This design was run with modified .lib files in place of the original ASAP7 PDK's. Gate delays, capacitances and power were changed (see the excerpt below), so these are not the results of the original ASAP7. The PDK's .lef, .gds and wire RC files are unchanged.

<file path="src/rtl/halved_sample_fifo.sv">
`default_nettype none
// ============================================================================
// Module   : halved_sample_fifo
// Purpose  : Buffers halved samples for a back-pressured valid/ready consumer,
//            reporting occupancy, almost_full and a sticky overflow flag.
// Option   : HALVED_SAMPLE_FIFO_PEAK_EN adds the peak_count output.
// Revision : 1.0
// ============================================================================
module halved_sample_fifo #(
  parameter int WIDTH    = 8,
  parameter int DEPTH    = 8,
  parameter int AF_LEVEL = 6
) (
  input  logic                       clk,
  input  logic                       rst,
  input  logic [WIDTH-1:0]           in_data,
  input  logic                       in_valid,
  output logic                       in_ready,
  output logic [WIDTH-1:0]           out_data,
  output logic                       out_valid,
  input  logic                       out_ready,
  output logic [$clog2(DEPTH):0]     count,
  output logic                       almost_full,
  output logic                       overflow
`ifdef HALVED_SAMPLE_FIFO_PEAK_EN
  ,
  output logic [$clog2(DEPTH):0]     peak_count
`endif
);

  localparam int AW = $clog2(DEPTH);
  localparam int CW = AW + 1;
  localparam logic [CW-1:0] DEPTH_C = CW'(DEPTH);
  localparam logic [CW-1:0] AF_C    = CW'(AF_LEVEL);

  logic [WIDTH-1:0] mem_q [DEPTH];
  logic [AW-1:0]    wr_ptr_q, wr_ptr_d;
  logic [AW-1:0]    rd_ptr_q, rd_ptr_d;
  logic [CW-1:0]    count_q, count_d;
  logic             overflow_q, overflow_d;
  logic             w_full, w_empty, w_wr_en, w_rd_en;

  // Full/empty come from the occupancy count, never from pointer equality.
  assign w_full  = (count_q == DEPTH_C);
  assign w_empty = (count_q == '0);
  assign w_wr_en = in_valid && !w_full;
  assign w_rd_en = out_ready && !w_empty;

  always_comb begin
    wr_ptr_d   = wr_ptr_q;
    rd_ptr_d   = rd_ptr_q;
    count_d    = count_q;
    overflow_d = overflow_q | (in_valid & w_full);
    if (w_wr_en) wr_ptr_d = wr_ptr_q + AW'(1);
    if (w_rd_en) rd_ptr_d = rd_ptr_q + AW'(1);
    if (w_wr_en && !w_rd_en)      count_d = count_q + CW'(1);
    else if (!w_wr_en && w_rd_en) count_d = count_q - CW'(1);
  end

  always_ff @(posedge clk or posedge rst) begin
    if (rst) begin
      wr_ptr_q   <= '0;
      rd_ptr_q   <= '0;
      count_q    <= '0;
      overflow_q <= 1'b0;
    end else begin
      wr_ptr_q   <= wr_ptr_d;
      rd_ptr_q   <= rd_ptr_d;
      count_q    <= count_d;
      overflow_q <= overflow_d;
    end
  end

  // Storage needs no reset; stale entries are masked by the empty check below.
  always_ff @(posedge clk) begin
    if (w_wr_en) mem_q[wr_ptr_q] <= in_data;
  end

  assign in_ready    = !w_full;
  assign out_valid   = !w_empty;
  assign out_data    = w_empty ? '0 : mem_q[rd_ptr_q];
  assign count       = count_q;
  assign almost_full = (count_q >= AF_C);
  assign overflow    = overflow_q;

`ifdef HALVED_SAMPLE_FIFO_PEAK_EN
  logic [CW-1:0] peak_q;

  always_ff @(posedge clk or posedge rst) begin
    if (rst) begin
      peak_q <= '0;
    end else if (count_q > peak_q) begin
      peak_q <= count_q;
    end
  end

  assign peak_count = peak_q;
`endif

endmodule
`default_nettype wire
</file>
<file path="config.mk">
export PLATFORM = asap7
export DESIGN_NAME = halved_sample_fifo
export DESIGN_NICKNAME = d
export VERILOG_FILES = /design/src/rtl/halved_sample_fifo.sv
export SDC_FILE = /design/constraint.sdc
export NUM_CORES = 1
export LEC_CHECK = 0
export ABC_AREA = 1
export BUFFER_PORTS_ARGS = -buffer_cell BUFx4_ASAP7_75t_R
export CAP_MARGIN = 20
export CORE_ASPECT_RATIO = 1.4
export CORE_MARGIN = 1
export CORE_UTILIZATION = 62
export CORNER = TC
export DETAILED_ROUTE_END_ITERATION = 10
export PLACE_DENSITY = 0.83
export SETUP_SLACK_MARGIN = 10.0
export SYNTH_ARGS = -nofsm -noshare
export SYNTH_HDL_FRONTEND = slang
export SYNTH_SLANG_ARGS = --single-unit
export TC_NLDM_LIB_FILES = /design/modified/asap7sc7p5t_AO_RVT_TT_nldm_211120.lib /design/modified/asap7sc7p5t_INVBUF_RVT_TT_nldm_220122.lib /design/modified/asap7sc7p5t_OA_RVT_TT_nldm_211120.lib /design/modified/asap7sc7p5t_SIMPLE_RVT_TT_nldm_211120.lib /design/modified/asap7sc7p5t_SEQ_RVT_TT_nldm_220123.lib
</file>
<file path="constraint.sdc">
# times in ps, capacitances in fF
create_clock -name clk -period 705 [get_ports clk]
set_input_delay 141 -clock clk [delete_from_list [all_inputs] [get_ports clk]]
set_output_delay 141 -clock clk [all_outputs]
set_load 5 [all_outputs]
</file>
<file path="asap7_excerpts/config.mk">
# Excerpt of asap7/config.mk
# A value set with ?= is a default, which the design's own settings replace.
export DONT_USE_CELLS          = *x1p*_ASAP7* *xp*_ASAP7*
export DONT_USE_CELLS          += SDF* ICG*
export PLACE_DENSITY ?= 0.60
export MIN_ROUTING_LAYER       ?= M2
export MIN_CLK_ROUTING_LAYER   ?= M4
export MAX_ROUTING_LAYER       ?= M7
</file>
<file path="asap7_excerpts/tech.lef">
# Excerpt of asap7/lef/asap7_tech_1x_201209.lef
LAYER M2
  TYPE ROUTING ;
  DIRECTION HORIZONTAL ;
  WIDTH 0.018 ;
  PITCH 0.045 0.036 ;
END M2
LAYER M3
  TYPE ROUTING ;
  DIRECTION VERTICAL ;
  PITCH 0.036 ;
  WIDTH 0.018 ;
END M3
LAYER M4
  TYPE ROUTING ;
  DIRECTION HORIZONTAL ;
  PITCH 0.048 ;
  WIDTH 0.024 ;
END M4
LAYER M5
  TYPE ROUTING ;
  DIRECTION VERTICAL ;
  PITCH 0.048 ;
  WIDTH 0.024 ;
END M5
LAYER M6
  TYPE ROUTING ;
  DIRECTION HORIZONTAL ;
  PITCH 0.064 ;
  WIDTH 0.032 ;
END M6
LAYER M7
  TYPE ROUTING ;
  DIRECTION VERTICAL ;
  PITCH 0.064 ;
  WIDTH 0.032 ;
  TYPE ROUTING ;
  DIRECTION VERTICAL ;
END M7
# Excerpt of asap7/lef/asap7sc7p5t_28_R_1x_220121a.lef
SITE asap7sc7p5t
  CLASS CORE ;
  SIZE 0.054 BY 0.270 ;
END asap7sc7p5t
</file>
<file path="asap7_excerpts/setRC.tcl">
# Excerpt of asap7/setRC.tcl
# kohm/um and fF/um, for estimates until the routed wires are extracted.
set_layer_rc -layer M2 -resistance 4.62311E-02 -capacitance 1.84542E-01
set_layer_rc -layer M3 -resistance 3.63251E-02 -capacitance 1.53955E-01
set_layer_rc -layer M4 -resistance 2.03083E-02 -capacitance 1.89434E-01
set_layer_rc -layer M5 -resistance 1.93005E-02 -capacitance 1.71593E-01
set_layer_rc -layer M6 -resistance 1.18619E-02 -capacitance 1.76146E-01
set_layer_rc -layer M7 -resistance 1.25311E-02 -capacitance 1.47030E-01
set_wire_rc -signal -resistance 3.23151E-02 -capacitance 1.73323E-01
set_wire_rc -clock -resistance 5.13971E-02 -capacitance 1.44549E-01
</file>
<file path="asap7_excerpts/modified/cells.lib">
/* modified .lib (not the original values) */
/* An excerpt, not the whole library; the values are the modified ones that the flow read. Cells:
   for some kinds of gate, the type with the most total area after synthesis of run 1. Some cells of
   the worst setup path after synthesis of run 1 are included. Some of that path's arcs have their
   delay table, with only the index points near the path's slews and loads. Where several tables fit
   an arc's edges, the slowest sets its delay; tables that set no delay on this path are left out.
   The other tables are samples, cut to their first index points. All files have the units and
   conditions of the first. Other cells, attributes and tables are omitted. */
/* /design/modified/asap7sc7p5t_AO_RVT_TT_nldm_211120.lib (modified) */
library (asap7sc7p5t_AO_RVT_TT_nldm_211120) {
  delay_model : table_lookup;
  capacitive_load_unit (1,ff);
  leakage_power_unit : "1pW";
  time_unit : "1ps";
  voltage_unit : "1V";
  nom_voltage : 0.7;
  lu_table_template (delay_template_7x7_x1) {
    variable_1 : input_net_transition;
    variable_2 : total_output_net_capacitance;
  }
  power_lut_template (power_template_7x7_x1) {
    variable_1 : input_transition_time;
    variable_2 : total_output_net_capacitance;
  }
  cell (AO21x1_ASAP7_75t_R) {
    area : 0.08748;
    pin (Y) {
      direction : output;
      function : "(A1 * A2) + (B)";
      timing () {
        related_pin : "B";
        timing_sense : positive_unate;
        timing_type : combinational;
        when : "(!A1 * A2)";
        cell_fall (delay_template_7x7_x1) {
          index_1 ("40, 80, 160");
          index_2 ("0.72, 1.44");
          values ( \
            "28.3629, 31.4336", \
            "34.446, 37.6591", \
            "43.2286, 46.6714" \
          );
        }
      }
    }
    pin (A1) {
      direction : input;
      capacitance : 0.622748;
      rise_capacitance : 0.622748;
      fall_capacitance : 0.613176;
    }
    pin (A2) {
      direction : input;
      capacitance : 0.638422;
      rise_capacitance : 0.638422;
      fall_capacitance : 0.637963;
    }
    pin (B) {
      direction : input;
      capacitance : 0.639225;
      rise_capacitance : 0.632251;
      fall_capacitance : 0.639225;
    }
  }
  cell (AOI21x1_ASAP7_75t_R) {
    area : 0.11664;
    leakage_power () {
      value : 220.909;
    }
    pin (Y) {
      direction : output;
      function : "(!A1 * !B) + (!A2 * !B)";
      internal_power () {
        related_pin : "B";
        when : "(!A1 * !A2)";
        rise_power (power_template_7x7_x1) {
          index_1 ("5, 10, 20");
          index_2 ("0.36, 0.72");
          values ( \
            "0.334827, 0.340037", \
            "0.327244, 0.333724", \
            "0.326898, 0.326817" \
          );
        }
      }
    }
    pin (A1) {
      direction : input;
      capacitance : 1.24602;
      rise_capacitance : 1.23069;
      fall_capacitance : 1.24602;
    }
    pin (A2) {
      direction : input;
      capacitance : 1.07888;
      rise_capacitance : 1.07888;
      fall_capacitance : 1.07796;
    }
    pin (B) {
      direction : input;
      capacitance : 1.27049;
      rise_capacitance : 1.27049;
      fall_capacitance : 1.26829;
    }
  }
}
/* /design/modified/asap7sc7p5t_INVBUF_RVT_TT_nldm_220122.lib (modified) */
library (asap7sc7p5t_INVBUF_RVT_TT_nldm_211120) {
  lu_table_template (delay_template_7x7_x1) {
    variable_1 : input_net_transition;
    variable_2 : total_output_net_capacitance;
  }
  cell (BUFx2_ASAP7_75t_R) {
    area : 0.0729;
    leakage_power () {
      value : 215.553;
    }
    pin (Y) {
      direction : output;
      function : "A";
    }
    pin (A) {
      direction : input;
      capacitance : 0.406052;
      rise_capacitance : 0.406052;
      fall_capacitance : 0.406015;
    }
  }
  cell (BUFx3_ASAP7_75t_R) {
    area : 0.08748;
    pin (Y) {
      direction : output;
      function : "A";
      timing () {
        related_pin : "A";
        timing_sense : positive_unate;
        timing_type : combinational;
        cell_rise (delay_template_7x7_x1) {
          index_1 ("10, 20, 40");
          index_2 ("5.76, 11.52, 23.04");
          values ( \
            "41.5132, 55.3115, 82.1942", \
            "47.1817, 60.8321, 87.7245", \
            "56.5766, 70.399, 97.2627" \
          );
        }
      }
    }
    pin (A) {
      direction : input;
      capacitance : 0.478488;
      rise_capacitance : 0.478488;
      fall_capacitance : 0.47847;
    }
  }
  cell (INVx1_ASAP7_75t_R) {
    area : 0.04374;
    leakage_power () {
      value : 99.2481;
    }
    pin (Y) {
      direction : output;
      function : "!A";
      timing () {
        related_pin : "A";
        timing_sense : negative_unate;
        timing_type : combinational;
        cell_rise (delay_template_7x7_x1) {
          index_1 ("5, 10");
          index_2 ("0.72, 1.44");
          values ( \
            "7.25251, 10.3333", \
            "9.13433, 12.1967" \
          );
        }
      }
    }
    pin (A) {
      direction : input;
      capacitance : 0.607529;
      rise_capacitance : 0.607529;
      fall_capacitance : 0.607254;
    }
  }
}
/* /design/modified/asap7sc7p5t_OA_RVT_TT_nldm_211120.lib (modified) */
library (asap7sc7p5t_OA_RVT_TT_nldm_211120) {
  lu_table_template (delay_template_7x7_x1) {
    variable_1 : input_net_transition;
    variable_2 : total_output_net_capacitance;
  }
  cell (OAI21x1_ASAP7_75t_R) {
    area : 0.11664;
    leakage_power () {
      value : 225.537;
    }
    pin (Y) {
      direction : output;
      function : "(!A1 * !A2) + (!B)";
      timing () {
        related_pin : "B";
        timing_sense : negative_unate;
        timing_type : combinational;
        when : "(!A1 * A2)";
        cell_rise (delay_template_7x7_x1) {
          index_1 ("5, 10, 20");
          index_2 ("0.72, 1.44");
          values ( \
            "8.06066, 10.1128", \
            "10.4155, 12.6388", \
            "13.7827, 16.8188" \
          );
        }
      }
    }
    pin (A1) {
      direction : input;
      capacitance : 0.8343;
      rise_capacitance : 0.8343;
      fall_capacitance : 0.822788;
    }
    pin (A2) {
      direction : input;
      capacitance : 0.714373;
      rise_capacitance : 0.714373;
      fall_capacitance : 0.714317;
    }
    pin (B) {
      direction : input;
      capacitance : 0.938018;
      rise_capacitance : 0.936413;
      fall_capacitance : 0.938018;
    }
  }
}
/* /design/modified/asap7sc7p5t_SIMPLE_RVT_TT_nldm_211120.lib (modified) */
library (asap7sc7p5t_SIMPLE_RVT_TT_nldm_211120) {
  lu_table_template (delay_template_7x7_x1) {
    variable_1 : input_net_transition;
    variable_2 : total_output_net_capacitance;
  }
  power_lut_template (power_template_7x7_x1) {
    variable_1 : input_transition_time;
    variable_2 : total_output_net_capacitance;
  }
  cell (AND2x2_ASAP7_75t_R) {
    area : 0.08748;
    leakage_power () {
      value : 185.735;
    }
    pin (Y) {
      direction : output;
      function : "(A * B)";
      timing () {
        related_pin : "A";
        timing_sense : positive_unate;
        timing_type : combinational;
        cell_rise (delay_template_7x7_x1) {
          index_1 ("5, 10, 20");
          index_2 ("1.44, 2.88");
          values ( \
            "20.9951, 24.8666", \
            "22.3038, 26.1636", \
            "24.7981, 28.6513" \
          );
        }
      }
    }
    pin (A) {
      direction : input;
      capacitance : 0.396327;
      rise_capacitance : 0.396327;
      fall_capacitance : 0.385484;
    }
    pin (B) {
      direction : input;
      capacitance : 0.431584;
      rise_capacitance : 0.43134;
      fall_capacitance : 0.431584;
    }
  }
  cell (FAx1_ASAP7_75t_R) {
    area : 0.20412;
    leakage_power () {
      value : 280.089;
    }
    pin (CON) {
      direction : output;
      function : "(!A * !B) + (!A * !CI) + (!B * !CI)";
      timing () {
        related_pin : "CI";
        timing_sense : negative_unate;
        timing_type : combinational;
        when : "(!A * B)";
        cell_rise (delay_template_7x7_x1) {
          index_1 ("20, 40, 80");
          index_2 ("0.72, 1.44, 2.88");
          values ( \
            "42.4862, 53.3284, 74.3318", \
            "54.2482, 65.4744, 86.4877", \
            "70.7313, 85.8546, 110.812" \
          );
        }
      }
    }
    pin (SN) {
      direction : output;
      function : "(A * B * !CI) + (A * !B * CI) + (!A * B * CI) + (!A * !B * !CI)";
    }
    pin (A) {
      direction : input;
      capacitance : 2.13754;
      rise_capacitance : 2.13325;
      fall_capacitance : 2.13754;
    }
    pin (B) {
      direction : input;
      capacitance : 2.33615;
      rise_capacitance : 2.33516;
      fall_capacitance : 2.33615;
    }
    pin (CI) {
      direction : input;
      capacitance : 1.74852;
      rise_capacitance : 1.74599;
      fall_capacitance : 1.74852;
    }
  }
  cell (NAND2x1_ASAP7_75t_R) {
    area : 0.08748;
    leakage_power () {
      value : 106.746;
    }
    pin (Y) {
      direction : output;
      function : "(!A) + (!B)";
      timing () {
        related_pin : "A";
        timing_sense : negative_unate;
        timing_type : combinational;
        cell_fall (delay_template_7x7_x1) {
          index_1 ("40, 80, 160");
          index_2 ("2.88, 5.76");
          values ( \
            "23.4427, 33.4384", \
            "29.6101, 41.6154", \
            "37.5179, 53.3487" \
          );
        }
      }
    }
    pin (A) {
      direction : input;
      capacitance : 0.861459;
      rise_capacitance : 0.861459;
      fall_capacitance : 0.829955;
    }
    pin (B) {
      direction : input;
      capacitance : 0.861588;
      rise_capacitance : 0.860293;
      fall_capacitance : 0.861588;
    }
  }
  cell (NOR2x1_ASAP7_75t_R) {
    area : 0.08748;
    leakage_power () {
      value : 165.767;
    }
    pin (Y) {
      direction : output;
      function : "(!A * !B)";
      timing () {
        related_pin : "A";
        timing_sense : negative_unate;
        timing_type : combinational;
        cell_rise (delay_template_7x7_x1) {
          index_1 ("5, 10, 20");
          index_2 ("0.72, 1.44");
          values ( \
            "9.4011, 12.243", \
            "10.9242, 13.7885", \
            "13.3423, 16.5296" \
          );
        }
      }
      internal_power () {
        related_pin : "B";
        rise_power (power_template_7x7_x1) {
          index_1 ("5, 10, 20");
          index_2 ("0.72, 1.44, 2.88");
          values ( \
            "0.307909, 0.313944, 0.31828", \
            "0.298148, 0.307433, 0.310009", \
            "0.291445, 0.296393, 0.30189" \
          );
        }
      }
    }
    pin (A) {
      direction : input;
      capacitance : 1.04141;
      rise_capacitance : 1.00229;
      fall_capacitance : 1.04141;
    }
    pin (B) {
      direction : input;
      capacitance : 1.05787;
      rise_capacitance : 1.05787;
      fall_capacitance : 1.0553;
    }
  }
  cell (OR4x1_ASAP7_75t_R) {
    area : 0.10206;
    leakage_power () {
      value : 193.643;
    }
    pin (Y) {
      direction : output;
      function : "(A) + (B) + (C) + (D)";
      timing () {
        related_pin : "A";
        timing_sense : positive_unate;
        timing_type : combinational;
        cell_rise (delay_template_7x7_x1) {
          index_1 ("5, 10");
          index_2 ("0.72, 1.44, 2.88");
          values ( \
            "14.0364, 17.2247, 23.2806", \
            "15.7991, 18.9723, 25.0338" \
          );
        }
      }
    }
    pin (A) {
      direction : input;
      capacitance : 0.625984;
      rise_capacitance : 0.625984;
      fall_capacitance : 0.622123;
    }
    pin (B) {
      direction : input;
      capacitance : 0.579448;
      rise_capacitance : 0.568128;
      fall_capacitance : 0.579448;
    }
    pin (C) {
      direction : input;
      capacitance : 0.575166;
      rise_capacitance : 0.56388;
      fall_capacitance : 0.575166;
    }
    pin (D) {
      direction : input;
      capacitance : 0.595594;
      rise_capacitance : 0.582532;
      fall_capacitance : 0.595594;
    }
  }
  cell (TIEHIx1_ASAP7_75t_R) {
    area : 0.04374;
    leakage_power () {
      value : 1.98164;
    }
    pin (H) {
      direction : output;
      function : "1";
    }
  }
  cell (XOR2x2_ASAP7_75t_R) {
    area : 0.16038;
    leakage_power () {
      value : 394.837;
    }
    pin (Y) {
      direction : output;
      function : "(A * !B) + (!A * B)";
      timing () {
        related_pin : "A";
        timing_sense : positive_unate;
        timing_type : combinational;
        when : "!B";
        cell_rise (delay_template_7x7_x1) {
          index_1 ("5, 10, 20");
          index_2 ("1.44, 2.88");
          values ( \
            "32.2523, 37.7221", \
            "33.9412, 39.4073", \
            "37.0729, 42.5136" \
          );
        }
      }
    }
    pin (A) {
      direction : input;
      capacitance : 0.95767;
      rise_capacitance : 0.872713;
      fall_capacitance : 0.95767;
    }
    pin (B) {
      direction : input;
      capacitance : 1.01091;
      rise_capacitance : 1.01091;
      fall_capacitance : 1.00291;
    }
  }
}
/* /design/modified/asap7sc7p5t_SEQ_RVT_TT_nldm_220123.lib (modified) */
library (asap7sc7p5t_SEQ_RVT_TT_nldm_220123) {
  lu_table_template (delay_template_7x7) {
    variable_1 : input_net_transition;
    variable_2 : total_output_net_capacitance;
  }
  power_lut_template (passive_power_template_7x1) {
    variable_1 : input_transition_time;
  }
  cell (DFFHQNx1_ASAP7_75t_R) {
    area : 0.2916;
    leakage_power () {
      value : 335.416;
    }
    pin (QN) {
      direction : output;
      function : "IQN";
      timing () {
        related_pin : "CLK";
        timing_sense : non_unate;
        timing_type : rising_edge;
        cell_rise (delay_template_7x7) {
          index_1 ("5, 10, 20");
          index_2 ("0.72, 1.44, 2.88");
          values ( \
            "47.3545, 52.2761, 60.2918", \
            "49.0974, 54.0246, 62.0421", \
            "52.3883, 57.3169, 65.3335" \
          );
        }
      }
    }
    pin (CLK) {
      direction : input;
      capacitance : 0.536452;
      rise_capacitance : 0.536148;
      fall_capacitance : 0.536452;
      internal_power () {
        when : "(!D * !QN)";
        fall_power (passive_power_template_7x1) {
          index_1 ("5, 10, 20");
          values ( \
            "0.642697, 0.638854, 0.632247" \
          );
        }
      }
    }
    pin (D) {
      direction : input;
      capacitance : 0.631469;
      rise_capacitance : 0.631469;
      fall_capacitance : 0.627948;
    }
    ff (IQN,IQNN) {
      clocked_on : "CLK";
      next_state : "!D";
    }
  }
}
</file>
# results with the modified .lib
### The excerpt's cells in the synthesized netlist of run 1

Instances and area
* DFFHQNx1: number 64, area of all instances 18.662 µm²
* NOR2x1: number 148, area of all instances 12.947 µm²
* AOI21x1: number 88, area of all instances 10.264 µm²
* AO21x1: number 61, area of all instances 5.336 µm²
* INVx1: number 92, area of all instances 4.024 µm²
* BUFx2: number 22, area of all instances 1.604 µm²
* NAND2x1: number 17, area of all instances 1.487 µm²
* BUFx3: number 8, area of all instances 0.700 µm²
* XOR2x2: number 4, area of all instances 0.642 µm²
* OAI21x1: number 3, area of all instances 0.350 µm²
* AND2x2: number 3, area of all instances 0.262 µm²
* FAx1: number 1, area of all instances 0.204 µm²
* OR4x1: number 1, area of all instances 0.102 µm²
* TIEHIx1: number 1, area of all instances 0.044 µm²
* types not in the excerpt (10): number 42, area of all instances 9.229 µm²
* all cells: number 555, area of all instances 65.858 µm²

### Slew, load and delay along the worst setup path after synthesis of run 1

OpenSTA, ideal clock, no wires.

* kind: input to register
* input arrival: 141.0 ps

Arc by arc
* OAI21x1: pins B->Y, transitions fall->rise, input slew 0.0 ps, fanout 1, output load 0.48 fF, cell delay 5.1 ps
* BUFx3: pins A->Y, transitions rise->rise, input slew 28.1 ps, fanout 8, output load 7.56 fF, cell delay 55.3 ps
* NAND2x1: pins A->Y, transitions rise->fall, input slew 46.3 ps, fanout 5, output load 4.49 fF, cell delay 30.2 ps
* FAx1: pins CI->CON, transitions fall->rise, input slew 44.6 ps, fanout 3, output load 2.81 fF, cell delay 88.3 ps
* FAx1: pins CON->SN, transitions rise->fall, input slew 138.9 ps, fanout 1, output load 0.64 fF, cell delay 51.5 ps
* AO21x1: pins B->Y, transitions fall->fall, input slew 70.4 ps, fanout 1, output load 0.83 fF, cell delay 33.5 ps
* NAND2x1: pins A->Y, transitions fall->rise, input slew 11.7 ps, fanout 1, output load 0.63 fF, cell delay 13.5 ps

* arrival: 418.4 ps
* data required time: 681.5 ps
* path slack: 263.1 ps

# results with the modified .lib
==> results of run 1 <==
## worst register-to-register path, stage delays in order, from the launching register on
cell and delay, ps:
DFFASRHQNx1 93, INVx4 23, NAND2x2 17, OAI21x1 48, NOR2x2 110, NAND2x2 101, NOR2x1 29, NOR2x1 14
## metal layers
metal / routed length (um) / track usage [%]
M5: 26 / 2.58
M4: 76 / 2.28
M2: 381 / 18.5
M3: 598 / 21.4
M6: 0 / 0
M7: 0 / 0
## cells by family (layout without fill, tap and decap cells)
logic type,after synthesis,in the layout,synth area share (%)
AND/OR/NAND/NOR,192,192,27.7
XOR/XNOR,4,4,0.974
AO/OA/AOI/OAI,152,152,24.2
buffers and inverters,130,139,12.0
adder cells (fa/ha/maj),1,1,0.310
flip-flops,75,75,34.7
other,1,11,0.0664
## stage by stage
step	std cells	cell area [um^2]	setup slack, ps	utilization (%)	hold WS (ps)
after detailed placement	646	68.1	210	66.4	68.4
after floorplan	565	66.3	263	-	65.9
after global routing	662	69.7	72.8	67.9	62.4
final	662	69.7	93.1	67.9	66.6
after global placement	646	68.1	220	66.4	67.1
after CTS	662	69.7	94.7	67.9	66.8
## cell type report
cell class              instances  area, um^2
well taps                      88        2.57
clock inverters                 4       0.262
tie cells                      11       0.481
multi-input cells             349        35.1
fillers                       562        33.0
flip-flops and latches         75        22.8
repair buffers                 29        3.05
inverters                      94        4.17
clock buffers                  12        1.27
## path summary, 6_finish.rpt
kind | from | endpoint | slack [ps]
min in group asynchronous | rst | wr_ptr_q[1] | 72
min | overflow | overflow | 67
max reg2reg | count[3] | mem_q[7][4] | 254
max in group asynchronous | rst | count[2] | 605
max | rd_ptr_q[1] | out_data[0] | 93
min reg2reg | overflow | overflow | 67
## power by group through the flow
stage | Sequential (W) | Clock, W | Combinational, W
6_report | 0.000315 | 0.0000931 | 0.000591
5_1_grt | 0.000319 | 0.0000976 | 0.000617
4_1_cts | 0.000315 | 0.0000932 | 0.000594
3_5_place_dp | 0.000323 | 0 | 0.000592
3_3_place_gp | 0.000322 | 0 | 0.000587
2_1_floorplan | 0.000312 | 0 | 0.000544
## registers in the layout, indices dropped and copies added, names as in the netlist
name and cells:
rd_ptr_q 3, overflow 1, mem_q 64, count 4, wr_ptr_q 3
## cells in the final DEF (no fill, tap or decap)
cell type      n
INVx5          1
NOR2x1       148
INVx4          1
TIEHIx1       11
OR3x1          1
AOI21x1       88
DFFASRHQNx1   11
INVx1         93
NOR3x1         3
NOR2x2         2
BUFx6f         2
AND2x2         3
DFFHQNx1      64
FAx1           1
XOR2x2         4
BUFx5          3
NAND3x1        8
NAND2x1       17
OR4x1          1
OAI21x1        3
INVx2          3
NAND2x2        9
BUFx4         36
AO21x1        61
==> out/metrics.cfg, run 1 <==
[flow_run]
drv_cap = 0

[run_status]
status = finished clean

[cts]
holdBufCountCts = 0
cts.path.max_buffers = 2
cts.clk_slew.worst_paths_ps = 42
cts_setup_buffers = 0
tritoncts = built
clk_latency_ps = 114
root_buffer = BUFx4
htreeDepth = 3
numCtsBuffers = 9
clock-sinks = 75
cts_resized = 0

[global_routing]
grt_pass1_wl_um = 1810
grt_pass1_vias = 4076
gr-total-overflow = 0
grt_max_degree = 44
groute.usage.overall_pct = 9.34

[route]
wl_per_cell_um = 1.63
antenna_left = 0
routed_via_density = 6.31
drtPass1Iterations = 4
wl_um = 1080
drc = 0
drt_iter0_drc = 62
num_vias = 4175

[die]
dieHeight_um = 14.2
rows = 44
coreArea_um2 = 103
die_width_um = 10.7
io_pins = 28
start_util_pct = 64.2
die_area_um2 = 152

[sta]
hold_viol = 0
timing.final.crit_share_pct = 86.8
maxSlewHeadroom_pct = 19.4
finClkSkew_ps = 5.92
worst_slew_pin_slew_ps = 258
fmax_ghz = 1.63
final.setup.tns_ps = 0
finalWorstPathRequiredPeriod_ps = 612
rsz0062_at_grt = false
setup_violations = 0
slew_violations = 0

[logic_synthesis]
synth_top_area_share_pct = 28.3
synthArstFlopShare_pct = 14.7
syn-instance-count = 555
synth_area_um2 = 65.9
synth_most_common_cell = NOR2x1
ys_ff_latch = 75
avgSynthCellArea_um2 = 0.119
synth_area_leaders = DFFHQNx1, NOR2x1, AOI21x1, AO21x1, DFFASRHQNx1
ys_types = 24
synthFlopType = DFFHQNx1
ys_seq_area_share_pct = 34.7
netlist_top_cells_count = NOR2x1, INVx1, AOI21x1
yosys_warnings = 1
yosys.area.top_type = DFFHQNx1

[min_path]
hold_depth = 2
min_path_type = reg2reg

[power_and_ir_drop]
p_clk_share_pct = 9.3
switchingPower_w = 0.000419
swShare_pct = 41.9
p_int_w = 0.000580
p_comb_share_pct = 59.2
pwr-share-seq_pct = 31.5
p_per_area_nw_per_um2 = 14300
ir_worst_vdd_v = 0.00352
cellLeakagePower_nw = 77.7
p_total_w = 0.000999

[setup_path]
slowest_delay_ps = 67
cpMaxStageDelayCell = INVx1
worst_r2r_path_depth = 7
crit_type = reg2out
cp_data_required_time_ps = 564
start_kind = flip-flop
cp_num_buf_inv = 4
crit_family = buffers and inverters
crit_chain = BUFx6f -> INVx1 -> AO21x1 -> AO21x1 -> NAND3x1 -> NAND2x1 -> INVx1 -> BUFx4
cp.depth = 8
critical_path.endpoint_type = output pin
worstPathArrival_ps = 471
critPathMaxFanout = 26

[layout]
antennaDiodeCount = 0
area_growth_pct = 5.80
fin_nets = 582
drive_gt1_share_pct = 11.1

[placement]
dpl.hpwl_um = 778
gp_congestion = 0.529
io_buffers = 27

No activity file was read; power rests on OpenSTA's default activity.
==> inputs of run 2 (changes only) <==
RECOVER_POWER = 25   (was unset)
# results with the modified .lib
==> run 2 against run 1 <==
The flow now finishes with violations (max-capacitance violations, max-slew violations). Fmax is 0.13% lower. Global-route usage stayed put. Non-clock buffer count stayed put. Hold slack hardly changed. Register-to-register slack worse by 140 ps. Critical path depth stayed put. Count of clock-buffer cells in the layout stayed put. Sequential share of layout area is 0.11 points higher. Flip-flop and latch count stayed put. Worst setup slack worse by 0.77 ps. Highest routed layer unchanged.
==> out/metrics.cfg, run 2 (synthesis results as in run 1) <==
[run_status]
status = complete, but fails checks
violations = max-capacitance violations, max-slew violations

[layout]
stdcell_area_um2 = 69.4  ; -0.33%
nFillCells = 565  ; +0.53%
layout.cells.most_common = NOR2x1
largest_reg_flops = 64  ; unchanged
top_register = mem_q
mostFrequentLayoutCells = NOR2x1, INVx1, AOI21x1
drive_gt1_share_pct = 10.3  ; -0.87 points
antennaDiodeCount = 0  ; unchanged
regArea_um2 = 22.8  ; unchanged
area_growth_pct = 5.45
fin_nets = 582  ; unchanged
multiInputGateArea_um2 = 34.9  ; -0.50%

[cts]
clock-sinks = 75  ; unchanged
cts_resized = 0  ; unchanged
clk_latency_ps = 115  ; about the same
root_buffer = BUFx4
cts_setup_buffers = 0  ; unchanged
holdBufCountCts = 0  ; unchanged
htreeDepth = 3  ; unchanged
tritoncts = built
cts.clk_slew.worst_paths_ps = 43  ; about the same
cts.path.max_buffers = 2  ; unchanged
numCtsBuffers = 9  ; unchanged

[power_and_ir_drop]
p_total_w = 0.000998  ; -0.10%
ir_worst_vdd_v = 0.00352  ; about the same
p_per_area_nw_per_um2 = 14400  ; +0.23%
cellLeakagePower_nw = 77.2  ; -0.62%

[route]
drc = 0  ; unchanged
routed_via_density = 6.30  ; -0.17%
wl_per_cell_um = 1.63  ; unchanged
drt_iter0_drc = 66  ; +6.5%
m3WireLength_um = 598  ; unchanged
antenna_left = 0  ; unchanged
dr_wl_m4_um = 72  ; -5.3%
num_vias = 4168  ; -0.17%
wl_um = 1080  ; unchanged
wl_m2_um = 384  ; +0.79%
drtPass1Iterations = 3  ; -1

[sta]
fmax_ghz = 1.63  ; -0.13%
setup_violations = 0  ; unchanged
timing.final.crit_share_pct = 86.9  ; +0.11 points
final.setup.tns_ps = 0  ; unchanged
hold_viol = 0  ; unchanged
finalWorstPathRequiredPeriod_ps = 613  ; +0.768 ps
maxSlewHeadroom_pct = -49.1  ; -69 points
timing.final.ws_setup_ps = 92.4  ; -0.767 ps
rsz0062_at_grt = false
hold_slack_ps = 66.6  ; -0.00360 ps
slew_violations = 75  ; +75
finClkSkew_ps = 6.63  ; +0.718 ps
worst_slew_pin_slew_ps = 477  ; +219 ps

[die]
rows = 44  ; unchanged
die_area_um2 = 152  ; unchanged
io_pins = 28  ; unchanged
start_util_pct = 64.2  ; unchanged
coreArea_um2 = 103  ; unchanged
die_width_um = 10.7  ; unchanged
dieHeight_um = 14.2  ; unchanged

[global_routing]
groute.usage.overall_pct = 9.34  ; unchanged
gr-total-overflow = 0  ; unchanged
grt_max_degree = 44  ; unchanged
grt_pass1_wl_um = 1810  ; unchanged
grt_pass1_vias = 4076  ; unchanged

[flow_run]
drv_cap = 2  ; +2

[setup_path]
worstPathArrival_ps = 472  ; about the same
critical_path.endpoint_type = output pin
cp_data_required_time_ps = 564  ; about the same
start_kind = flip-flop
critPathMaxFanout = 26  ; unchanged
crit_type = reg2out

[placement]
dp_slack_ps = 210  ; unchanged
gp_congestion = 0.529  ; unchanged
io_buffers = 27  ; unchanged
dpl.hpwl_um = 778  ; unchanged
placed_area_um2 = 68.1  ; unchanged

[min_path]
min_path_type = reg2reg

[run 2: area by class of cell]
| type | count | area share [%] |
|---|---|---|
| repair buffers | 29 | 4.39 |
| multi-input cells | 349 | 50.2 |
| clock buffers | 12 | 1.83 |
| inverters | 94 | 5.92 |
| tie cells | 11 | 0.693 |
| clock inverters | 4 | 0.378 |
| well taps | 88 | 3.70 |
| flip-flops and latches | 75 | 32.9 |
[run 2: path summary, 6_finish.rpt]
kind                              from     endpoint  slack [ps]  depth (start not counted)
hold / removal                overflow     overflow          67                          2
min in group asynchronous          rst  rd_ptr_q[1]          72                          2
max in group asynchronous          rst  wr_ptr_q[0]         606                          2
setup reg to reg              count[3]  mem_q[2][7]         113                          7
setup / recovery           rd_ptr_q[1]  out_data[0]          92                          8
hold reg to reg               overflow     overflow          67                          2
[run 2: critical path, cell delays in order (launching register included)]
cell,delay (ps)
DFFASRHQNx1,66
BUFx6f,62
INVx1,67
AO21x1,30
AO21x1,19
NAND3x1,15
NAND2x1,27
INVx1,10
BUFx4,54
[run 2: stage by stage]
stage / instances / utilization (%)
2_1_floorplan: 565 / -
3_3_place_gp: 646 / 66.4
3_5_place_dp: 646 / 66.4
4_1_cts: 662 / 67.9
5_1_grt: 662 / 67.7
6_report: 662 / 67.7
[run 2: routing by layer]
metal  GRT usage (%)  part of all wire [%]  vias up
M7                 0                     0        -
M6                 0                     0        0
M3              21.4                    55      175
M5              2.58                   2.4        0
M4              2.28                   6.7       30
M1                 -                     -     1718
M2              18.5                    35     2245
[run 2: report_power, final]
part / internal [W] / total [W] / switching [W]
sequential: 0.000274 / 0.000314 / 0.0000401
clock: 0.0000483 / 0.0000933 / 0.0000450
combinational: 0.000260 / 0.000591 / 0.000331
total: 0.000581 / 0.000998 / 0.000416
==> inputs of run 3 (changes only) <==
BUFFER_PORTS_ARGS = unset   (was -buffer_cell BUFx4_ASAP7_75t_R)
DONT_BUFFER_PORTS = 1   (was unset)
PLACE_DENSITY = 0.8   (was 0.83)
# results with the modified .lib
==> run 3 against run 2 <==
The flow still finishes with violations (max-capacitance violations, max-slew violations). Cell area down 4.0%. First-iteration DRC count down 23%. Worst setup slack worse by 5.5 ps. Die area stayed put. Total power is 5.8% lower. Final cell count down 4.2%. Critical endpoint is now mem_q[7][6]. Critical path depth fell by 1. Clock power fell by 7.2%. Highest routed layer unchanged. Count of clock-buffer cells in the layout unchanged. Critical path type is now reg2reg. Combinational power shrank 9.3%. Sequential share of layout area increased by 1.4 points.
==> out/metrics.cfg, run 3 (synthesis results as in run 1) <==
[run_status]
status = complete, but fails checks
violations = max-capacitance violations, max-slew violations

[power_and_ir_drop]
ir_worst_vdd_v = 0.00368  ; +4.8%
p_per_area_nw_per_um2 = 14100  ; -1.9%
cellLeakagePower_nw = 71.7  ; -7.2%

[sta]
hold_slack_ps = 23.0  ; -43.6 ps
hold_viol = 0  ; unchanged
setup_violations = 0  ; unchanged
timing.final.crit_share_pct = 87.7  ; +0.77 points
finClkSkew_ps = 6.08  ; -0.550 ps
rsz0062_at_grt = false
final.setup.tns_ps = 0  ; unchanged
fmax_ghz = 1.62  ; -0.88%
slew_violations = 39  ; -48%
finalWorstPathRequiredPeriod_ps = 618  ; +5.46 ps
worst_slew_pin_slew_ps = 478  ; +0.609 ps
maxSlewHeadroom_pct = -49.3  ; -0.19 points

[route]
wl_per_cell_um = 1.75  ; +6.8%
dr_wl_m4_um = 83  ; +15%
m3WireLength_um = 595  ; -0.50%
drt_iter0_drc = 51  ; -23%
num_vias = 4019  ; -3.6%
routed_via_density = 6.34  ; +0.68%
drtPass1Iterations = 3  ; unchanged
antenna_left = 0  ; unchanged
wl_um = 1110  ; +2.3%
drc = 0  ; unchanged
wl_m2_um = 400  ; +4.2%

[die]
die_area_um2 = 152  ; unchanged
io_pins = 28  ; unchanged
start_util_pct = 64.2  ; unchanged
dieHeight_um = 14.2  ; unchanged
rows = 44  ; unchanged
die_width_um = 10.7  ; unchanged
coreArea_um2 = 103  ; unchanged

[layout]
multiInputGateArea_um2 = 34.9  ; +0.17%
area_growth_pct = 1.26
drive_gt1_share_pct = 5.86  ; -4.4 points
layout.cells.most_common = NOR2x1
top_register = mem_q
nFillCells = 560  ; -0.88%
stdcell_area_um2 = 66.7  ; -4.0%
regArea_um2 = 22.8  ; unchanged
fin_nets = 556  ; -4.5%
largest_reg_flops = 64  ; unchanged
antennaDiodeCount = 0  ; unchanged
mostFrequentLayoutCells = NOR2x1, INVx1, AOI21x1

[setup_path]
cp_data_required_time_ps = 802  ; +238 ps
critical_path.endpoint_type = flip-flop
start_kind = flip-flop
crit_type = reg2reg
slowest_delay_ps = 188  ; +121 ps
worstPathArrival_ps = 715  ; +244 ps
crit_family = simple AND/OR/NAND/NOR gates
crit_chain = INVx1 -> NAND2x1 -> OAI21x1 -> NOR2x1 -> NAND2x2 -> NOR2x1 -> NOR2x1
cp_num_buf_inv = 1  ; -3
critPathMaxFanout = 39  ; +50%
crit_top_cell = NOR2x1
cpMaxStageDelayCell = NOR2x1

[cts]
clk_latency_ps = 113  ; -2 ps
clock-sinks = 75  ; unchanged
cts.path.max_buffers = 2  ; unchanged
holdBufCountCts = 0  ; unchanged
cts_resized = 0  ; unchanged
numCtsBuffers = 9  ; unchanged
cts.clk_slew.worst_paths_ps = 41  ; -2 ps
tritoncts = built
root_buffer = BUFx4
cts_setup_buffers = 0  ; unchanged
htreeDepth = 3  ; unchanged

[placement]
io_buffers = 0  ; -100%
gp_congestion = 0.533  ; +0.76%
dpl.hpwl_um = 796  ; +2.3%
placed_area_um2 = 65.5  ; -3.8%

[flow_run]
drv_cap = 1  ; -1

[global_routing]
grt_max_degree = 44  ; unchanged
groute.usage.overall_pct = 9.72  ; +0.38 points
gr-total-overflow = 0  ; unchanged
grt_pass1_vias = 3938  ; -3.4%
grt_pass1_wl_um = 1860  ; +2.5%

[min_path]
min_path_type = in2reg

run 3: changes by cell type in the layout (fill, tap and decap cells not counted), sizes merged:
cell,previous run,this run
BUF,41,15
INV,98,96
run 3: report_power, final:
group          internal, W  leakage, nW  switching, W
Combinational     0.000214         45.0      0.000322
Clock            0.0000443         2.44     0.0000423
Sequential        0.000274         24.3     0.0000443
Total             0.000532         71.7      0.000408
run 3: worst paths after layout:
kind	startpoint	end	slack (ps)	depth (start not counted)
max	count[3]	mem_q[7][6]	87	7
min	in_data[0]	mem_q[0][0]	23	2
max reg2reg	count[3]	mem_q[7][6]	87	7
min reg2reg	mem_q[0][1]	mem_q[0][1]	66	3
max in group asynchronous	rst	wr_ptr_q[2]	648	1
min in group asynchronous	rst	rd_ptr_q[2]	28	1
run 3: metal layers:
layer  vias up  GRT usage, %  share of wire [%]
M7           -             0                  0
M6           0             0                  0
M5           0          2.78                2.5
M4          27          2.39                7.5
M3         162          21.5                 54
M2        2166          20.1                 36
M1        1664             -                  -
run 3: final cells by class:
type | count | share of cell area (%)
Clock inverter | 2 | 0.153
Tap cell | 88 | 3.85
Sequential cell | 75 | 34.2
Inverter | 94 | 6.17
Tie cell | 11 | 0.721
Timing Repair Buffer | 3 | 0.656
Clock buffer | 12 | 1.84
Multi-Input combinational cell | 349 | 52.4
run 3: metrics by stage:
stage	utilization [%]	setup WS, ps	cells	total power, W
3_5_place_dp	63.8	252	620	0.000864
4_1_cts	65.1	131	634	0.000945
3_3_place_gp	63.8	257	620	0.000857
6_report	65.0	86.9	634	0.000940
5_1_grt	65.0	64.4	634	0.000974
2_1_floorplan	-	263	565	0.000856
